==> src/rtl/aes_inv_shift_row_stream.sv <==
// Word-serial AES (Inv)ShiftRows stage.
// Four 32-bit column words are collected into one of two ping-pong banks;
// once a bank is full, its permuted columns are streamed out one per beat
// while the other bank fills. Column byte order: [31:24]=row0 .. [7:0]=row3.
module aes_inv_shift_row_stream #(
    parameter bit INV = 1'b1   // 1: InvShiftRows, 0: forward ShiftRows
) (
    input  logic        clk,
    input  logic        g_rst_n,
    input  logic        abort,
    input  logic        in_valid,
    output logic        in_ready,
    input  logic [31:0] in_word,
    output logic        out_valid,
    input  logic        out_ready,
    output logic [31:0] out_word,
    output logic        out_last,
    output logic        done,
    output logic        busy
);

    // Bank storage: bank_q[bank][column]; contents need no reset.
    logic [31:0] bank_q [2][4];

    logic [1:0]  full_q, full_d;
    logic        wp_q, wp_d;
    logic        rp_q, rp_d;
    logic [1:0]  wcnt_q, wcnt_d;
    logic [1:0]  rcnt_q, rcnt_d;
    logic        in_ready_q, in_ready_d;
    logic        done_q, done_d;

    logic        wr_fire;
    logic        rd_fire;
    logic [31:0] perm_word;

    assign wr_fire = in_valid && in_ready_q;
    assign rd_fire = out_valid && out_ready;

    // Next-state for bank flags, pointers and beat counters.
    // The write side only touches bank wp and the read side only bank rp;
    // since wp==rp implies that bank is either full or not, both sides can
    // update full_d in the same cycle without conflict.
    always_comb begin
        full_d = full_q;
        wp_d   = wp_q;
        rp_d   = rp_q;
        wcnt_d = wcnt_q;
        rcnt_d = rcnt_q;
        done_d = 1'b0;
        if (wr_fire) begin
            wcnt_d = wcnt_q + 2'd1;
            if (wcnt_q == 2'd3) begin
                full_d[wp_q] = 1'b1;
                wp_d         = ~wp_q;
            end
        end
        if (rd_fire) begin
            rcnt_d = rcnt_q + 2'd1;
            if (rcnt_q == 2'd3) begin
                full_d[rp_q] = 1'b0;
                rp_d         = ~rp_q;
                done_d       = 1'b1;
            end
        end
        // Registered ready: look ahead at the bank the write pointer will
        // address next, so a bank freed this cycle is writable immediately.
        in_ready_d = !full_d[wp_d];
    end

    // Control state register; reset and abort flush identically.
    always_ff @(posedge clk) begin
        if (!g_rst_n || abort) begin
            full_q     <= '0;
            wp_q       <= 1'b0;
            rp_q       <= 1'b0;
            wcnt_q     <= '0;
            rcnt_q     <= '0;
            in_ready_q <= 1'b0;
            done_q     <= 1'b0;
        end else begin
            full_q     <= full_d;
            wp_q       <= wp_d;
            rp_q       <= rp_d;
            wcnt_q     <= wcnt_d;
            rcnt_q     <= rcnt_d;
            in_ready_q <= in_ready_d;
            done_q     <= done_d;
        end
    end

    // Capture accepted column words into the current write bank.
    always_ff @(posedge clk) begin
        if (wr_fire) begin
            bank_q[wp_q][wcnt_q] <= in_word;
        end
    end

    // Row r of output column c comes from stored column c-r (inverse)
    // or c+r (forward), modulo 4.
    always_comb begin
        perm_word = '0;
        for (int unsigned r = 0; r < 4; r++) begin
            perm_word[31-8*r -: 8] =
                bank_q[rp_q][INV ? (rcnt_q - 2'(r)) : (rcnt_q + 2'(r))][31-8*r -: 8];
        end
    end

    assign in_ready  = in_ready_q;
    assign out_valid = full_q[rp_q];
    assign out_word  = out_valid ? perm_word : '0;
    assign out_last  = out_valid && (rcnt_q == 2'd3);
    assign done      = done_q;
    assign busy      = (|full_q) || (wcnt_q != 2'd0);

endmodule

==> config.mk <==
export PLATFORM = asap7
export DESIGN_NAME = aes_inv_shift_row_stream
export DESIGN_NICKNAME = d
export VERILOG_FILES = /design/src/rtl/aes_inv_shift_row_stream.sv
export SDC_FILE = /design/constraint.sdc
export NUM_CORES = 1
export LEC_CHECK = 0
export BUFFER_PORTS_ARGS = -buffer_cell BUFx2_ASAP7_75t_R
export CORE_ASPECT_RATIO = 0.8
export CORE_MARGIN = 2
export CORE_UTILIZATION = 57
export CORNER = TC
export CTS_BUF_LIST = BUFx8_ASAP7_75t_R
export DETAILED_ROUTE_END_ITERATION = 7
export HOLD_SLACK_MARGIN = 2.0
export PLACE_DENSITY = 0.79
export SLEW_MARGIN = 15
export SYNTH_ARGS = -nofsm -noshare
export SYNTH_HDL_FRONTEND = slang
export SYNTH_SLANG_ARGS = --single-unit
==> constraint.sdc <==
# times in ps, capacitances in fF
create_clock -name clk -period 250 [get_ports clk]
set_input_delay 12.5 -clock clk [delete_from_list [all_inputs] [get_ports clk]]
set_output_delay 12.5 -clock clk [all_outputs]
set_load 1 [all_outputs]
==> results of run 1 <==
cells in the mapped netlist (3+ instances only):
cell type / number / share of area
BUFx12f: 6 / 0.0088
AND4x1: 4 / 0.0023
AND2x4: 4 / 0.0033
AO21x1: 218 / 0.11
BUFx3: 26 / 0.013
BUFx2: 59 / 0.024
NOR2x1: 228 / 0.11
AO21x2: 27 / 0.015
OA211x2: 56 / 0.037
AND5x1: 3 / 0.0020
NAND2x1: 201 / 0.099
BUFx6f: 11 / 0.0090
AO32x1: 18 / 0.012
DFFHQNx1: 267 / 0.44
OA21x2: 94 / 0.054
INVx1: 86 / 0.021
AO33x2: 19 / 0.016
BUFx4f: 4 / 0.0026
OR4x1: 3 / 0.0017
AND3x1: 10 / 0.0049
AND2x2: 17 / 0.0084
cells by family after synthesis:
group,synth area share
xor gates and xnor gates,0.001802
DFF,0.4373
and+or+nand+nor,0.2374
buffers and inverters,0.07886
AOI/OAI and AO/OA,0.2447
per-layer routing:
metal / GRT usage / part of all wire / up-vias
M3: 0.1885 / 0.46 / 861
M6: 0 / 0 / 0
M1: - / - / 4994
M2: 0.2319 / 0.37 / 6958
M4: 0.02310 / 0.13 / 117
M5: 0.01665 / 0.030 / 0
M7: 0 / 0 / -
final timing paths:
| path | startpoint | to | slack [ps] | cells after the start |
|---|---|---|---|---|
| setup / recovery | register | out_word[0] | -101 | 7 |
| hold / removal | out_ready | rp_q$_SDFFE_PP0P_ | 5 | 5 |
| setup reg to reg | wcnt_q[0]$_SDFFE_PP0P_ | bank_q[1][53]$_DFFE_PP_ | -9 | 6 |
| hold reg to reg | bank_q[0][59]$_DFFE_PP_ | bank_q[0][59]$_DFFE_PP_ | 65 | 2 |
repair_timing:
action,CTS,global route
hold buffers,109,0
endpoints found under the hold margin,267,0
gates cloned,4,11
setup buffers,8,8
pin swaps,9,6
gates resized for setup,47,51
endpoints found under the setup margin,46,150
area by class of cell:
class / instances / area share
timing repair buffer: 281 / 0.1392
clock buffer: 38 / 0.03189
tap: 114 / 0.01594
inverter: 87 / 0.01867
multi-input combinational: 915 / 0.4169
clock inverter: 17 / 0.003846
sequential: 267 / 0.3736
power by group:
part	switching [W]	internal [W]	leakage, nW
sequential	0.0000450	0.00136	57.7
clock	0.000449	0.000525	9.61
combinational	0.0000902	0.000147	162
state kept, by name, indices dropped and copies added (netlist names), named ones only:
name and flops:
done 1, rp_q 1, rcnt_q 2, in_ready 1, wcnt_q 2, full_q 2
bank_q 256, wp_q 1
stage by stage:
| step | total power (W) | setup TNS (ps) | cells |
|---|---|---|---|
| 2_1_floorplan | 0.001609 | -36.73 | 1375 |
| 3_3_place_gp | 0.001643 | -301.1 | 1525 |
| 3_5_place_dp | 0.001646 | -323.7 | 1525 |
| 4_1_cts | 0.002609 | -3067 | 1701 |
| 5_1_grt | 0.002670 | -3751 | 1719 |
| 6_report | 0.002612 | -3193 | 1719 |
worst max-delay path: stages (launching register included):
cell	delay, ps
DFFHQNx3	73
BUFx6f	28
INVx4	17
BUFx12f	26
NAND2x1	11
AO33x2	42
OA21x2	25
BUFx2	20
==> results.md, run 1 <==
* H-tree depth at 1
* DP Area at 185.0 um2
* Syn nets at 1412
* Sequential share of the synthesized area at 0.4373
* Final min period at 350.6 ps
* GRT overflow at 0
* WL M2 at 1.517 mm
* Final core occ at 0.6892
* Seq. cell area at 77.89 um2
* Required time of the critical path at 238 ps
* VDD IR max at 4.689 mV
* Clk_skew at 5.711 ps
* Most frequent cells in the layout: 266 x DFFHQNx1, 227 x NOR2x1, 218 x AO21x1
* Primary FF master, synth: DFFHQNx1
* Overall Global Routing Usage at 0.09468
* Boundary Pins at 74
* Pin count of the biggest net entering global routing at 38
* GP Congestion at 0.5657
* TritonCTS buffer count at 30
* DP Worst Slack at -19.20 ps
* DR WL/cell at 2.363 um
* Ant diodes at 0
* Slew @ Worst Pin at 106.2 ps
* DRC errors left at 0
* Synthesis-to-layout area growth at 17.10%
* Die width at 23.76 um
* Max Root-Sink Buffers at 3
* Worst-skew pair later-pin latency at 87 ps
* Fin crit share at 1.402
* Fin worst setup slack at -100.6 ps
* CP startpoint kind: register
* Ratio of cells with drive above 1 in the final layout at 0.3470
* Peak Freq at 2852 MHz
* # Max-Cap Violations at 0
* Area of the multi-input gates at 86.93 um2
* Cell Rows at 57
* Hold Violations, Final at 0
* Yosys warning count at 1
* Starting DRT DRC Count at 275
* Leading cell type in the layout, fill and taps excluded: DFFHQNx1
* CTS sink cnt at 267
* Core region area at 302.5 um2
* ANT nets after route at 0
* Final setup viols at 56
* Crit-path max FO at 18
* Initial Util at 0.5886
* Die area at 470.6 um2
* Failing checks: setup timing
* CTS root buf: BUFx8
* Crit path arrival time at 338 ps
* Setup CP Type: register to primary output
* Leakage at 229.7 nW
* Port buffer count at 73
* CTS tree: built
* Routed vias/inst at 7.522
* Number of fill cells at 1470
* Global-route wire length before repair at 5.892 mm
* Vias at 12930
* Avg Cell Area, Syn at 0.1295 um2
* Netlist cell types at 32
* Max-slew headroom at 0.6682
* Clk slew on worst S/H paths at 18 ps
* Class of the worst hold path: input port to register
* Wire length on M4 at 535 um
* Design area at 208.5 um2
* Routed wl M3 at 1.886 mm
* Vias in the first global route at 11495
* #FFs+latches synth at 267
* Async SR Flop Fraction at 0
* Routed wire length at 4.062 mm
* Slew Viols, Final at 0
* PwrDens at 12530 nW/um2
* CP Capture Type: primary output
* DRT Pass-1 Iters at 4
* Fin Hold WS at 5.098 ps
* RSZ-0062 raised after global routing: true
* Final nets at 1619
* Result of the run: complete, but fails checks
* Post-synthesis cell count at 1375
* Mapped Area at 178.1 um2
* Hpwl dp at 2.297 mm
* Die height at 19.81 um
Power figures use the tool's default switching activity.
==> inputs of run 2 (changes only) <==
Settings changed: CELL_PAD_IN_SITES_DETAIL_PLACEMENT set to 1, CELL_PAD_IN_SITES_GLOBAL_PLACEMENT set to 1, CORE_UTILIZATION 57 to 45, PLACE_DENSITY 0.79 to 0.78, SLEW_MARGIN 15 to not set.
==> results.md, run 2 (synthesized netlist as in run 1, its figures left out) <==
* Power Total at 0.002626 W
* Global-route wire length before repair at 6.448 mm
* Fin Hold WS at 9.725 ps
* Slew @ Worst Pin at 64.81 ps
* H-tree depth at 2
* Port buffer count at 73
* M4 usage at 0.02331
* Result of the run: complete, but fails checks
* DRT Pass-1 Iters at 4
* Ratio of cells with drive above 1 in the final layout at 0.3728
* Leakage at 241.6 nW
* Final nets at 1653
* Class of the worst hold path: input port to register
* Starting DRT DRC Count at 252
* Setup CP Type: register to primary output
* Leading cell type in the layout, fill and taps excluded: DFFHQNx1
* DRC errors left at 0
* Die width at 26.24 um
* Largest register FFs at 256
* Max Root-Sink Buffers at 3
* GP Congestion at 0.5429
* CP startpoint kind: register
* Clk slew on worst S/H paths at 15 ps
* VDD IR max at 4.000 mV
* Failing checks: setup timing
* ANT nets after route at 0
* Routed wire length at 4.579 mm
* # Max-Cap Violations at 0
* Crit path arrival time at 339 ps
* Peak Freq at 2848 MHz
* Overall Global Routing Usage at 0.08567
* Total negative slack at -3377 ps
* Final min period at 351.2 ps
* Required time of the critical path at 238 ps
* Hpwl dp at 2.640 mm
* TritonCTS buffer count at 34
* Most frequent cells in the layout: 265 x DFFHQNx1, 218 x AO21x1, 216 x NOR2x1
* CTS root buf: BUFx8
* Die height at 21.79 um
* CTS tree: built
* GRT M3 Usage at 0.1725
* Worst-skew pair later-pin latency at 80 ps
* Ant diodes at 0
* Hold Violations, Final at 0
* Gr busiest metal: M2
* Fin crit share at 1.405
* CP Capture Type: primary output
* DR WL/cell at 2.600 um
* GRT overflow at 0
* Synthesis-to-layout area growth at 20.14%
* Crit-path max FO at 27
* M2 Usage GRT at 0.2041
* PwrDens at 12280 nW/um2
* Vias in the first global route at 12217
* Initial Util at 0.4582
* Core region area at 388.6 um2
* Fin worst setup slack at -101.2 ps
* Largest reg by FF count: bank_q
* CTS sink cnt at 267
* Cell Rows at 65
* Number of fill cells at 2654
* Max-slew headroom at 0.7975
* Routed vias/inst at 7.534
* Die area at 571.8 um2
* Boundary Pins at 74
* Pin count of the biggest net entering global routing at 47
* Clk_skew at 4.997 ps
* Slew Viols, Final at 0
* RSZ-0062 raised after global routing: true
* Vias at 13268
* Final setup viols at 105
run 2: cell count changes in the layout (fill, tap and decap cells not counted), sizes merged:
| cell | change |
|---|---|
| BUF | +30 |
| INV | -4 |
run 2: final timing paths:
kind	start	end	slack [ps]	cells past startpoint
worst min register to register	bank_q[0][62]$_DFFE_PP_	bank_q[0][62]$_DFFE_PP_	66	2
worst max register to register	wcnt_q[1]$_SDFFE_PP0P_	bank_q[1][7]$_DFFE_PP_	-15	7
worst min-delay path	abort	in_ready$_SDFF_PP0_	10	5
worst max-delay path	register	out_word[28]	-101	6
run 2: critical path, cell delays in order, from the launching register on:
cell      delay, ps
DFFHQNx3         80
BUFx6f           31
BUFx12f          25
OA211x2          41
OA21x2           25
OA21x2           23
BUFx2            19
run 2: per-layer routing:
layer	vias to the layer above	wire [um]	part of all wire
M1	5054	-	-
M2	7387	1836	0.40
M3	721	2162	0.47
M4	106	487	0.11
M5	0	93	0.020
M6	0	0	0
M7	-	0	0
run 2: stage by stage:
step | utilization | instance area (um2) | worst slack (ps) | cells
after floorplan | - | 178.1 | -1.749 | 1375
after CTS | 0.5296 | 205.8 | -93.62 | 1724
after global routing | 0.5505 | 213.9 | -107.2 | 1761
after global placement | 0.4805 | 186.7 | -6.787 | 1549
after detailed placement | 0.4805 | 186.7 | -9.439 | 1549
final | 0.5505 | 213.9 | -101.2 | 1761
run 2: power by group:
group / internal [W] / switching (W)
registers: 0.00136 / 0.0000456
clock network: 0.000526 / 0.000454
logic: 0.000148 / 0.0000933
run 2: area by class of cell:
| type | count | area, um2 | area share |
|---|---|---|---|
| clock buffer | 38 | 6.648 | 0.03108 |
| clock inverter | 13 | 0.6998 | 0.003272 |
| inverter | 87 | 3.980 | 0.01861 |
| multi-input combinational | 915 | 88.03 | 0.4116 |
| sequential | 267 | 77.90 | 0.3642 |
| tap | 130 | 3.791 | 0.01772 |
| timing repair buffer | 311 | 32.85 | 0.1536 |
run 2: timing repair:
| item | CTS | global route |
|---|---|---|
| endpoints found under the hold margin | 267 | 0 |
| gates resized for setup | 45 | 81 |
| pin swaps | 2 | 16 |
| hold buffers | 111 | 0 |
| endpoints found under the setup margin | 63 | 144 |
| gates cloned | 5 | 16 |
| setup buffers | 8 | 21 |
==> inputs of run 3 (changes only) <==
Settings changed: CORE_UTILIZATION 45 to 54, MAX_ROUTING_LAYER set to M5, PLACE_DENSITY 0.78 to 0.87.
Clock period 250 ps to 430 ps, I/O delays scaled along.
==> results.md, run 3 (synthesized netlist as in run 1, its figures left out) <==
* Crit-path max FO at 161
* CTS tree: built
* Overall Global Routing Usage at 0.1231
* Slew Viols, Final at 0
* Core region area at 321.7 um2
* Routed wire length at 3.934 mm
* Final setup viols at 12
* Required time of the critical path at 409 ps
* DRC errors left at 0
* Peak Freq at 2151 MHz
* Ant diodes at 0
* Max stage delay on crit path at 82 ps
* Vias at 12388
* Ratio of cells with drive above 1 in the final layout at 0.3180
* PwrDens at 7750 nW/um2
* Vias in the first global route at 11847
* Pin count of the biggest net entering global routing at 162
* Worst-skew pair later-pin latency at 86 ps
* Routed vias/inst at 7.467
* Reg2Reg Depth at 6
* # Max-Cap Violations at 0
* Fin worst setup slack at -34.99 ps
* Sequential power share at 0.537
* Failing checks: setup timing
* Sw frac at 0.2245
* Leading cell type in the layout, fill and taps excluded: DFFHQNx1
* Hold Path Cell Cnt at 4
* Setup CP Type: register to primary output
* Die width at 24.30 um
* Power Total at 0.001520 W
* TritonCTS buffer count at 31
* Max-slew headroom at 0.08980
* Boundary Pins at 74
* Top Family by Delay on Critical Path: compound AO/OA/AOI/OAI gates
* P_sw at 0.0003412 W
* Most frequent cells in the layout: 266 x DFFHQNx1, 228 x NOR2x1, 218 x AO21x1
* VDD IR max at 3.047 mV
* Slew @ Worst Pin at 291.3 ps
* Clk_skew at 5.476 ps
* Global-route wire length before repair at 6.140 mm
* Fin Hold WS at 4.557 ps
* Fin crit share at 1.081
* Cell Int Power at 0.001178 W
* Clock network power share at 0.374
* Class of the worst hold path: input port to register
* Die height at 20.24 um
* CP startpoint kind: register
* Final nets at 1558
* Cell Rows at 59
* Starting DRT DRC Count at 338
* Die area at 491.9 um2
* Initial Util at 0.5534
* WP buf/inv at 2
* Total setup buffers inserted after CTS at 0
* Result of the run: complete, but fails checks
* Hold Violations, Final at 0
* H-tree depth at 1
* Clk slew on worst S/H paths at 16 ps
* CTS root buf: BUFx8
* CP Capture Type: primary output
* Hpwl dp at 2.339 mm
* Combinational share of power at 0.090
* Max Root-Sink Buffers at 3
* Final min period at 465.0 ps
* DR WL/cell at 2.371 um
* Crit path arrival time at 443 ps
* CTS sink cnt at 267
* CP Depth at 5
* Synthesis-to-layout area growth at 10.12%
* GP Congestion at 0.5809
* Cell mode on critical path: OA21x2
* Leakage at 194.1 nW
* DRT Pass-1 Iters at 4
* Largest reg by FF count: bank_q
* Port buffer count at 73
* Largest register FFs at 256
* Cell Chain, Critical Path: BUFx16f -> OA211x2 -> OA21x2 -> OA21x2 -> BUFx2
* ANT nets after route at 0
* Slowest cell on crit path: OA211x2
* DP Area at 179.8 um2
* Design area at 196.1 um2
* GRT overflow at 0
-- run 3: changes by cell type in the layout (fill, tap and decap cells not counted), sizes merged --
cell and change:
INV +1, BUF -92, CKINVDC +1
-- run 3: tightest hold or removal path, cell delays in order --
cell and delay (ps):
BUFx2 15, BUFx2 17, BUFx2 26, AO21x1 24
-- run 3: routing by layer --
metal | global-route usage | routed length [um] | vias to the layer above
M1 | - | - | 4869
M2 | 0.2263 | 1570 | 6815
M3 | 0.1934 | 1864 | 614
M4 | 0.02219 | 392 | 90
M5 | 0.01597 | 106 | 0
M6 | - | 0 | 0
M7 | - | 0 | -
-- run 3: final timing paths --
check / startpoint / end / slack, ps
worst max-delay path: register / out_word[14] / -35
worst min-delay path: in_word[20] / bank_q[0][20]$_DFFE_PP_ / 5
worst min register to register: bank_q[0][26]$_DFFE_PP_ / bank_q[0][26]$_DFFE_PP_ / 66
worst max register to register: wp_q$_SDFF_PP0_ / bank_q[1][115]$_DFFE_PP_ / 88
-- run 3: what timing repair did --
action / 4_1_cts / 5_1_grt
hold endpoints to repair: 266 / 2
hold buffers: 116 / 1
gates resized for setup: 0 / 2
endpoints found under the setup margin: 0 / 19
-- run 3: per-stage QoR --
step,instances,utilization,setup WS [ps],TNS (ps)
after detailed placement,1489,0.5588,103.7,0
after global placement,1489,0.5588,102.8,0
after floorplan,1375,-,178.3,0
after CTS,1658,0.6089,5.883,0
after global routing,1659,0.6094,-0.6284,-1.073
final,1659,0.6094,-34.99,-266.3
-- run 3: power by group through the flow --
stage / Clock (W) / Sequential, W / Combinational (W)
global route: 0.000594 / 0.000816 / 0.000143
CTS: 0.000570 / 0.000816 / 0.000136
finish: 0.000568 / 0.000815 / 0.000137
floorplan: 0 / 0.000836 / 0.000100
detailed placement: 0 / 0.000838 / 0.000118
global placement: 0 / 0.000838 / 0.000116
-- run 3: layout make-up --
class / instances / area [um2]
clock inverters: 15 / 1.006
flip-flops and latches: 267 / 77.89
well taps: 118 / 3.441
clock buffers: 38 / 6.648
repair buffers: 219 / 17.09
fillers: 2349 / 125.7
inverters: 87 / 3.849
multi-input cells: 915 / 86.15
